<file path="config.mk">
export PLATFORM = asap7
export DESIGN_NAME = mips_multicycle_control
export DESIGN_NICKNAME = d
export VERILOG_FILES = /design/src/rtl/mips_ctrl_pkg.sv /design/src/rtl/mips_ctrl_decode.sv /design/src/rtl/mips_multicycle_control.sv
export SDC_FILE = /design/constraint.sdc
export NUM_CORES = 1
export LEC_CHECK = 0
export ABC_AREA = 1
export ABC_CLOCK_PERIOD_IN_PS = 300
export BUFFER_PORTS_ARGS = -buffer_cell BUFx4_ASAP7_75t_R
export CORE_MARGIN = 1.5
export CORE_UTILIZATION = 41
export CORNER = TC
export CTS_BUF_LIST = BUFx4_ASAP7_75t_R BUFx8_ASAP7_75t_R
export DETAILED_ROUTE_END_ITERATION = 7
export GPL_TIMING_DRIVEN = 0
export PLACE_DENSITY = 0.68
export SLEW_MARGIN = 20
export SYNTH_ARGS = -nofsm -noshare
export SYNTH_HDL_FRONTEND = slang
export SYNTH_HIERARCHICAL = 1
export SYNTH_MINIMUM_KEEP_SIZE = 0
export SYNTH_SLANG_ARGS = --single-unit
</file>
<file path="constraint.sdc">
# times in ps, capacitances in fF
create_clock -name clk -period 300 [get_ports clk]
set_input_delay 15 -clock clk [delete_from_list [all_inputs] [get_ports clk]]
set_output_delay 15 -clock clk [all_outputs]
set_load 3 [all_outputs]
</file>
<file path="src/rtl/mips_ctrl_pkg.sv">
// Shared constants for the MIPS_32 multicycle control path: opcodes, FSM
// state encoding, datapath mux encodings and the packed control vector.
// ALU_Control imports the ALUOP_* constants from here as well.
package mips_ctrl_pkg;

  localparam logic [5:0] OP_RTYPE = 6'h00;
  localparam logic [5:0] OP_LW    = 6'h23;
  localparam logic [5:0] OP_SW    = 6'h2B;
  localparam logic [5:0] OP_BEQ   = 6'h04;
  localparam logic [5:0] OP_ADDI  = 6'h08;
  localparam logic [5:0] OP_J     = 6'h02;

  localparam logic [1:0] ALUOP_ADD   = 2'b00;
  localparam logic [1:0] ALUOP_SUB   = 2'b01;
  localparam logic [1:0] ALUOP_FUNCT = 2'b10;

  localparam logic [1:0] ALUSRCB_B       = 2'b00;
  localparam logic [1:0] ALUSRCB_FOUR    = 2'b01;
  localparam logic [1:0] ALUSRCB_IMM     = 2'b10;
  localparam logic [1:0] ALUSRCB_IMM_SL2 = 2'b11;

  localparam logic [1:0] PCSRC_ALU    = 2'b00;
  localparam logic [1:0] PCSRC_ALUOUT = 2'b01;
  localparam logic [1:0] PCSRC_JUMP   = 2'b10;

  typedef enum logic [3:0] {
    S_IDLE   = 4'd0,
    S_FETCH  = 4'd1,
    S_DECODE = 4'd2,
    S_MEMADR = 4'd3,
    S_MEMRD  = 4'd4,
    S_MEMWB  = 4'd5,
    S_MEMWR  = 4'd6,
    S_REX    = 4'd7,
    S_RWB    = 4'd8,
    S_BEQ    = 4'd9,
    S_ADDIEX = 4'd10,
    S_ADDIWB = 4'd11,
    S_JMP    = 4'd12,
    S_TRAP   = 4'd13
  } state_t;

  typedef struct packed {
    logic       pc_write;
    logic       pc_write_cond;
    logic       i_or_d;
    logic       mem_read;
    logic       mem_write;
    logic       ir_write;
    logic       mem_to_reg;
    logic       reg_dst;
    logic       reg_write;
    logic       alu_src_a;
    logic [1:0] alu_src_b;
    logic [1:0] alu_op;
    logic [1:0] pc_source;
    logic       instr_done;
  } ctrl_t;

endpackage

</file>
<file path="src/rtl/mips_ctrl_decode.sv">
// Combinational state + mem_ready -> datapath control vector.
// Anything not set for a state stays 0, so IDLE and TRAP drive nothing.
module mips_ctrl_decode
  import mips_ctrl_pkg::*;
(
  input  state_t state,
  input  logic   mem_ready,
  output ctrl_t  ctrl
);

  // Per-state control assertions; FETCH/MEMWR are Mealy on mem_ready.
  always_comb begin
    ctrl = '0;
    case (state)
      S_FETCH: begin
        ctrl.mem_read  = 1'b1;
        ctrl.alu_src_b = ALUSRCB_FOUR;
        ctrl.alu_op    = ALUOP_ADD;
        ctrl.pc_source = PCSRC_ALU;
        // Only load IR / bump PC in the completing cycle, so a stalled
        // fetch increments the PC exactly once.
        ctrl.ir_write  = mem_ready;
        ctrl.pc_write  = mem_ready;
      end
      S_DECODE: begin
        ctrl.alu_src_b = ALUSRCB_IMM_SL2;
        ctrl.alu_op    = ALUOP_ADD;
      end
      S_MEMADR, S_ADDIEX: begin
        ctrl.alu_src_a = 1'b1;
        ctrl.alu_src_b = ALUSRCB_IMM;
        ctrl.alu_op    = ALUOP_ADD;
      end
      S_MEMRD: begin
        ctrl.mem_read = 1'b1;
        ctrl.i_or_d   = 1'b1;
      end
      S_MEMWB: begin
        ctrl.reg_write  = 1'b1;
        ctrl.mem_to_reg = 1'b1;
        ctrl.instr_done = 1'b1;
      end
      S_MEMWR: begin
        ctrl.mem_write  = 1'b1;
        ctrl.i_or_d     = 1'b1;
        ctrl.instr_done = mem_ready;
      end
      S_REX: begin
        ctrl.alu_src_a = 1'b1;
        ctrl.alu_src_b = ALUSRCB_B;
        ctrl.alu_op    = ALUOP_FUNCT;
      end
      S_RWB: begin
        ctrl.reg_write  = 1'b1;
        ctrl.reg_dst    = 1'b1;
        ctrl.instr_done = 1'b1;
      end
      S_BEQ: begin
        ctrl.alu_src_a     = 1'b1;
        ctrl.alu_src_b     = ALUSRCB_B;
        ctrl.alu_op        = ALUOP_SUB;
        ctrl.pc_write_cond = 1'b1;
        ctrl.pc_source     = PCSRC_ALUOUT;
        ctrl.instr_done    = 1'b1;
      end
      S_ADDIWB: begin
        ctrl.reg_write  = 1'b1;
        ctrl.instr_done = 1'b1;
      end
      S_JMP: begin
        ctrl.pc_write   = 1'b1;
        ctrl.pc_source  = PCSRC_JUMP;
        ctrl.instr_done = 1'b1;
      end
      default: ctrl = '0;
    endcase
  end

endmodule

</file>
<file path="src/rtl/mips_multicycle_control.sv">
// Multicycle main control FSM for the MIPS_32 datapath.
// Optional: define MIPS_CTRL_ILLEGAL_TRAP_EN to trap unknown opcodes
// (sticky illegal_op); otherwise unknown opcodes retire as a NOP.
//
// state  | meaning
// IDLE   | post-reset wait, RESET_IDLE_CYCLES cycles
// FETCH  | read instruction at PC, PC+4 on mem_ready
// DECODE | register read, branch target precompute, dispatch
// MEMADR | lw/sw address = A + imm
// MEMRD  | lw memory read, wait for mem_ready
// MEMWB  | lw register writeback from MDR
// MEMWR  | sw memory write, wait for mem_ready
// REX    | R-type execute (funct-driven ALU)
// RWB    | R-type writeback to rd
// BEQ    | compare and conditional PC load
// ADDIEX | addi execute A + imm
// ADDIWB | addi writeback to rt
// JMP    | unconditional jump
// TRAP   | unknown opcode halt, only left by reset
module mips_multicycle_control
  import mips_ctrl_pkg::*;
#(
  parameter int RESET_IDLE_CYCLES = 1
)(
  input  logic       clk,
  input  logic       rst_n,
  input  logic [5:0] opcode,
  input  logic       zero,
  input  logic       mem_ready,
  output logic       PCWrite,
  output logic       PCWriteCond,
  output logic       IorD,
  output logic       MemRead,
  output logic       MemWrite,
  output logic       IRWrite,
  output logic       MemtoReg,
  output logic       RegDst,
  output logic       RegWrite,
  output logic       ALUSrcA,
  output logic [1:0] ALUSrcB,
  output logic [1:0] ALUOp,
  output logic [1:0] PCSource,
  output logic       instr_done,
  output logic       illegal_op
);

  localparam logic [3:0] IDLE_LAST = 4'(RESET_IDLE_CYCLES - 1);

  state_t     state_q, state_d;
  logic [3:0] idle_cnt_q, idle_cnt_d;
  logic       nop_done;
  ctrl_t      ctrl;

  // The branch decision is made in the datapath (PCWriteCond & zero).
  logic unused_zero;
  assign unused_zero = zero;

  // State register and idle counter.
  always_ff @(posedge clk or negedge rst_n) begin
    if (!rst_n) begin
      state_q    <= S_IDLE;
      idle_cnt_q <= '0;
    end else begin
      state_q    <= state_d;
      idle_cnt_q <= idle_cnt_d;
    end
  end

  // Next-state logic and opcode dispatch.
  always_comb begin
    state_d    = state_q;
    idle_cnt_d = idle_cnt_q;
    nop_done   = 1'b0;
    case (state_q)
      S_IDLE: begin
        if (idle_cnt_q == IDLE_LAST) state_d = S_FETCH;
        else                         idle_cnt_d = idle_cnt_q + 4'd1;
      end
      S_FETCH:  if (mem_ready) state_d = S_DECODE;
      S_DECODE: begin
        case (opcode)
          OP_LW, OP_SW: state_d = S_MEMADR;
          OP_RTYPE:     state_d = S_REX;
          OP_BEQ:       state_d = S_BEQ;
          OP_ADDI:      state_d = S_ADDIEX;
          OP_J:         state_d = S_JMP;
          default: begin
`ifdef MIPS_CTRL_ILLEGAL_TRAP_EN
            state_d = S_TRAP;
`else
            state_d  = S_FETCH;
            nop_done = 1'b1;
`endif
          end
        endcase
      end
      S_MEMADR: state_d = (opcode == OP_SW) ? S_MEMWR : S_MEMRD;
      S_MEMRD:  if (mem_ready) state_d = S_MEMWB;
      S_MEMWR:  if (mem_ready) state_d = S_FETCH;
      S_REX:    state_d = S_RWB;
      S_ADDIEX: state_d = S_ADDIWB;
      S_MEMWB, S_RWB, S_BEQ, S_ADDIWB, S_JMP: state_d = S_FETCH;
      S_TRAP:   state_d = S_TRAP;
      default:  state_d = S_IDLE;
    endcase
  end

`ifdef MIPS_CTRL_ILLEGAL_TRAP_EN
  logic illegal_q, illegal_d;

  // Sticky flag, set as TRAP is entered so it is high in the first TRAP cycle.
  always_comb begin
    illegal_d = illegal_q | (state_d == S_TRAP);
  end

  // Trap flag register, cleared only by reset.
  always_ff @(posedge clk or negedge rst_n) begin
    if (!rst_n) illegal_q <= 1'b0;
    else        illegal_q <= illegal_d;
  end

  assign illegal_op = illegal_q;
`else
  assign illegal_op = 1'b0;
`endif

  mips_ctrl_decode u_decode (
    .state     (state_q),
    .mem_ready (mem_ready),
    .ctrl      (ctrl)
  );

  assign PCWrite     = ctrl.pc_write;
  assign PCWriteCond = ctrl.pc_write_cond;
  assign IorD        = ctrl.i_or_d;
  assign MemRead     = ctrl.mem_read;
  assign MemWrite    = ctrl.mem_write;
  assign IRWrite     = ctrl.ir_write;
  assign MemtoReg    = ctrl.mem_to_reg;
  assign RegDst      = ctrl.reg_dst;
  assign RegWrite    = ctrl.reg_write;
  assign ALUSrcA     = ctrl.alu_src_a;
  assign ALUSrcB     = ctrl.alu_src_b;
  assign ALUOp       = ctrl.alu_op;
  assign PCSource    = ctrl.pc_source;
  assign instr_done  = ctrl.instr_done | nop_done;

endmodule

</file>
==> results of run 1 <==
## kinds of logic (layout without fill, tap and decap cells)
kind of cell,count (synthesis),in the layout
simple gates,79,79
other cells,2,9
buf+inv,34,73
xor+xnor,4,4
compound gates,21,21
flops,8,8
## stage by stage
| step | total power, W | setup slack, ps | cells | hold slack, ps | util [%] |
|---|---|---|---|---|---|
| 3_3_place_gp | 0.0003581 | 33.50 | 226 | 16.55 | 53.24 |
| 3_5_place_dp | 0.0003602 | 32.38 | 226 | 16.83 | 53.24 |
| 6_report | 0.0004299 | 10.17 | 240 | 3.598 | 57.77 |
| 5_1_grt | 0.0004476 | 0.8716 | 240 | 3.921 | 57.77 |
| 2_1_floorplan | 0.0002942 | 63.29 | 155 | -6.163 | - |
| 4_1_cts | 0.0004249 | 0.6635 | 238 | 3.436 | 57.07 |
## cells in the final DEF, fill, tap and decap left out, drive strengths merged
cell type / count
AOI22: 1
OAI22: 1
TIELO: 1
AOI21: 8
AO21: 4
AO31: 1
NAND2: 26
XNOR2: 2
NAND3: 6
INV: 25
OAI21: 5
XOR2: 2
AND3: 4
NOR3: 4
AND4: 1
OA211: 1
AND2: 8
DFFASRHQN: 8
BUF: 48
TIEHI: 8
NOR2: 30
## per-layer routing
metal	global-route usage, %	wire [um]	share of wire (%)
M7	0	0	0
M6	0	0	0
M5	1.103	9	2.9
M4	1.434	21	6.7
M3	10.55	166	53
M2	8.858	116	37
## worst paths after layout
| path | startpoint | endpoint | slack (ps) | cells after the start |
|---|---|---|---|---|
| setup / recovery | state_q[2]$_DFFE_PN0P_ | instr_done | 10 | 9 |
| hold / removal | rst_n | state_q[2]$_DFFE_PN0P_ | 4 | 3 |
| min in group clk | opcode[0] | state_q[2]$_DFFE_PN0P_ | 14 | 4 |
| setup reg to reg | state_q[3]$_DFFE_PN0P_ | state_q[1]$_DFFE_PN0P_ | 58 | 8 |
| max in group asynchronous | rst_n | state_q[0]$_DFFE_PN0P_ | 284 | 3 |
| hold reg to reg | idle_cnt_q[3]$_DFFE_PN0P_ | idle_cnt_q[3]$_DFFE_PN0P_ | 62 | 1 |
## what timing repair did
action | CTS | global route
setup endpoints to repair | 1 | 1
pin swaps | 6 | 6
hold buffers | 2 | 0
gates resized for setup | 11 | 4
setup buffers | 7 | 3
endpoints found under the hold margin | 8 | 0
## where the power goes
group | internal [W] | total, W | switching (W)
clock | 0.0000178 | 0.0000277 | 0.00000984
sequential | 0.0000332 | 0.0000365 | 0.00000322
combinational | 0.000162 | 0.000366 | 0.000204
## worst min-delay path, cell delays in order
cell and delay (ps):
BUFx2 13, BUFx4 21, BUFx2 28
## final cells by class
class	instances	area, um^2	share of cell area (%)
Timing Repair Buffer	37	3.674	16.07
Sequential cell	8	3.033	13.27
Buffer	8	1.064	4.656
Tap cell	46	1.341	5.867
Clock buffer	3	0.3062	1.339
Tie cell	9	0.3937	1.722
Inverter	25	1.400	6.122
Multi-Input combinational cell	104	11.65	50.96
## sequential cells by signal (all words and copies together), names as in the netlist
signal	flops
idle_cnt_q	4
state_q	4
==> metrics.txt, run 1 <==
relative slew slack=83.58%; synthesized area per cell=around 0.11 um^2; die area=just under 90 um^2; top cell type's share of synthesized area=17.98%; area delta synth->final=35.52%; Worst-path clk slew=12 ps; CTS buffer count=3; sequential-to-total area share from yosys stat=17.98%; peak fanout along the critical path=8; slew at the pin closest to its max-slew limit=52.54 ps; crit path launch type=flop; grt ovf=0; top post-synthesis cells by area=DFFASRHQNx1, NOR2x1, NAND2x1, NAND3x1, AOI21x1; fill cell total of the finished layout=207; CP bufs+invs=3; worst path required time=285 ps; critical path capture point type=output pin; DR vias/cell=between 5 and 6; Max Slew Vio Count=0; cell area after synthesis=16.87 um^2; CORE AREA=just under 40 um^2; synthesized-area fraction occupied by adder cells=0%; root buffer cell=BUFx4; DRT iter0 DRCs=8; YS warnings=33; first-pass GRT wire length=543 um; nets=roughly 210; largest net degree at the start of global routing=9; final setup skew=1.121 ps; cell area after layout=22.86 um^2; CP max-delay cell=DFFASRHQNx1; Routed Antenna Nets=0; Pwr Density=18800 mW/mm^2; PortBufs=25; kind of critical path=flop to output pin; FF+latch count, synth=8; Placer Congestion=approximately 0.48; final hold violations=0; DIE WIDTH=9.414 um; htree depth=1; RSZ-0062 raised after global routing=no; Final setup viols=0; CTS tree=done; post-synthesis xor/xnor area fraction=3.889%; ys async rst share=100.0%; max incr delay on CP=59 ps; Hold Crit Class=input port to async pin; chip height=9.414 um; post-synth cell types=30; crit path DAT=275 ps; status=completed; CTS sink cnt=8; Site Rows=23; WL final=313 um; DPL Wire Length=267 um; critical path cell sequence=BUFx6f, INVx4, AND2x2, NAND2x2, NAND2x1, NOR2x1, NAND2x1, AO31x2, BUFx6f; Synth Instances=148; Ant. Diodes=0; static leakage=between 20 and 25 nW; # DRC=0; simple-gate area share of the yosys netlist=48.57%; top-count cell post-synth=NOR2x1; area of placed instances=around 21 um^2; ys flop type=DFFASRHQNx1; Max VDD drop=roughly 5.9 mV; Initial Utilization=42.63%; DR vias=1252; post-layout minimum cycle time=between 200 and 300 ps; WL/cell=1.304 um; later-pin clock latency in the skew report=around 46 ps; total global-route track usage=4.600%; cell type with the largest total area after synthesis=DFFASRHQNx1; period utilisation layout=96.61%; share of layout cells above drive strength 1=~44%; setup TNS=0 ps; fmax=3.450 GHz; drt pass-1 iters=2; largest family of logic cells by synthesized area=simple AND/OR/NAND/NOR gates; vias in the first global route=1245; Max Cap Viol=0; synth cell count leaders=NOR2x1, NAND2x1, INVx1; I/O pin count=28; cell family with most CP delay=simple AND/OR/NAND/NOR gates; CTS max path bufs=2; Compound-Gate Fraction of Synth Area=14.87%
(Power assumes the default switching activity.)
==> run 2: changes to the inputs <==
Settings changed: CORE_ASPECT_RATIO set to 1.25, CTS_CLUSTER_SIZE set to 25.
==> run 2 against run 1 <==
  * Via count is 1.9% lower
  * Design area is 1.3% lower
  * Power is 3.4% lower
  * First-iteration DRC count is 130% higher
  * Routed wire length is 1.3% higher
  * Count of clock-buffer cells in the layout stayed put
  * Utilization is 1.6 points lower
  * Sequential power hardly changed
==> metrics.txt, run 2 (same netlist as run 1, synthesis figures left out) <==
slew at the pin closest to its max-slew limit=55.07 ps (was 52.54 ps); grt ovf=0 (unchanged); later-pin clock latency in the skew report=46 ps (about the same); Site Rows=26 (was 23); CTS max path bufs=2 (unchanged); CTS tree=done (unchanged); Max Cap Viol=0 (unchanged); crit path DAT=274 ps (was 275 ps); most used cells in the layout excluding fill and tap cells=BUFx4, NOR2x1, NAND2x1 (unchanged); relative slew slack=82.79% (was 83.58%); WL final=317 um (was 313 um); static leakage=19.69 nW (was 20.59 nW); Max VDD drop=10.35 mV (was 5.918 mV); status=completed (unchanged); most common cell after layout, fill and taps aside=BUFx4 (unchanged); CTS sink cnt=8 (unchanged); kind of critical path=flop to output pin (unchanged); setup TNS=0 ps (unchanged); vias in the first global route=1270 (was 1245); share of layout cells above drive strength 1=42.71% (was 43.81%); PortBufs=25 (unchanged); largest net degree at the start of global routing=10 (was 9); Final setup viols=0 (unchanged); Placer Congestion=0.4947 (was 0.4771); post-layout minimum cycle time=289.3 ps (was 289.8 ps); drt pass-1 iters=2 (unchanged); WL M2=114 um (was 116 um); DR vias/cell=5.033 (was 5.217); I/O pin count=28 (unchanged); final setup skew=1.514 ps (was 1.121 ps); Worst-path clk slew=13 ps (was 12 ps); first-pass GRT wire length=549 um (was 543 um); die area=88.86 um^2 (was 88.62 um^2); final hold violations=0 (unchanged); CORE AREA=40.18 um^2 (was 39.57 um^2); Routed Antenna Nets=0 (unchanged); Ant. Diodes=0 (unchanged); register-to-register path setup slack=59 ps (was 58 ps); Hold Crit Class=input port to async pin (unchanged); RSZ-0062 raised after global routing=no (unchanged); Top Registers=idle_cnt_q x4, state_q x4 (unchanged); crit path launch type=flop (unchanged); peak fanout along the critical path=9 (was 8); Pwr Density=18390 mW/mm^2 (was 18800 mW/mm^2); critical path capture point type=output pin (unchanged); chip height=10.17 um (was 9.414 um); DPL Wire Length=276.6 um (was 267 um); Initial Utilization=41.98% (was 42.63%); Max Slew Vio Count=0 (unchanged); period utilisation layout=96.44% (was 96.61%); worst path required time=285 ps (about the same); fin util=56.17% (was 57.77%); DIE WIDTH=8.737 um (was 9.414 um); root buffer cell=BUFx4 (unchanged); fmax=3.456 GHz (was 3.450 GHz); htree depth=1 (unchanged); nets=204 (was 206); DRT iter0 DRCs=18 (was 8); wire length on M4=19 um (was 21 um); DR vias=1228 (was 1252); area delta synth->final=33.79% (was 35.52%); PnR Total Power=0.0004151 W (was 0.0004299 W); total global-route track usage=4.600% (about the same); # DRC=0 (unchanged); WL/cell=1.299 um (was 1.304 um); CTS buffer count=3 (unchanged); M3 WL post-DR=173 um (was 166 um)
run 2: cell count changes in the layout (fill, tap and decap cells not counted):
| cell | before | now |
|---|---|---|
| NAND2x1 | 18 | 19 |
| BUFx3 | 9 | 8 |
| BUFx12f | 1 | 0 |
| NAND2x2 | 8 | 7 |
| BUFx6f | 6 | 4 |
| BUFx4f | 0 | 2 |
run 2: area by class of cell:
type,count,area [um^2]
Buffer,7,0.8019
Clock buffer,3,0.3062
Fill cell,219,17.61
Inverter,25,1.400
Multi-Input combinational cell,104,11.59
Sequential cell,8,3.033
Tap cell,52,1.516
Tie cell,9,0.3937
Timing Repair Buffer,36,3.528
run 2: report_power, final:
group	total (W)	switching, W	internal [W]
Clock	0.0000279	0.0000101	0.0000179
Combinational	0.000351	0.000201	0.000150
Sequential	0.0000365	0.00000326	0.0000332
Total	0.000415	0.000214	0.000201
run 2: per-stage QoR:
stage,area (um^2),hold WS [ps],cells,worst slack [ps]
after global placement,21.24,16.39,232,33.83
after CTS,22.34,3.419,242,2.870
after detailed placement,21.24,16.80,232,32.72
after floorplan,17.18,-6.163,155,63.29
after global routing,22.57,3.761,244,1.868
final,22.57,2.855,244,10.67
run 2: repair_timing:
| action | CTS | global route |
|---|---|---|
| setup buffers | 6 | 3 |
| hold buffers | 2 | 0 |
| endpoints found under the setup margin | 1 | 1 |
| pin swaps | 7 | 2 |
| endpoints found under the hold margin | 8 | 0 |
| gates resized for setup | 9 | 4 |
run 2: worst paths after layout:
check / start / to / depth (start not counted)
setup / recovery: state_q[1]$_DFFE_PN0P_ / instr_done / 8
hold / removal: rst_n / idle_cnt_q[3]$_DFFE_PN0P_ / 3
setup reg to reg: state_q[0]$_DFFE_PN0P_ / state_q[1]$_DFFE_PN0P_ / 8
hold reg to reg: idle_cnt_q[3]$_DFFE_PN0P_ / idle_cnt_q[3]$_DFFE_PN0P_ / 1
max in group asynchronous: rst_n / idle_cnt_q[0]$_DFFE_PN0P_ / 3
min in group clk: opcode[0] / state_q[2]$_DFFE_PN0P_ / 4
run 2: layer usage:
metal	global-route usage (%)	part of all wire [%]	vias up
M1	-	-	526
M2	8.469	36	653
M3	10.96	55	41
M4	1.421	6.0	8
M5	1.154	2.8	0
M6	0	0	0
M7	0	0	-
run 2: critical path: stages (launching register included):
cell and delay, ps:
DFFASRHQNx1 60, BUFx6f 24, INVx4 16, NAND2x1 25
NAND2x2 19, AOI21x1 17, NAND2x1 18, AO31x2 27
BUFx4f 19
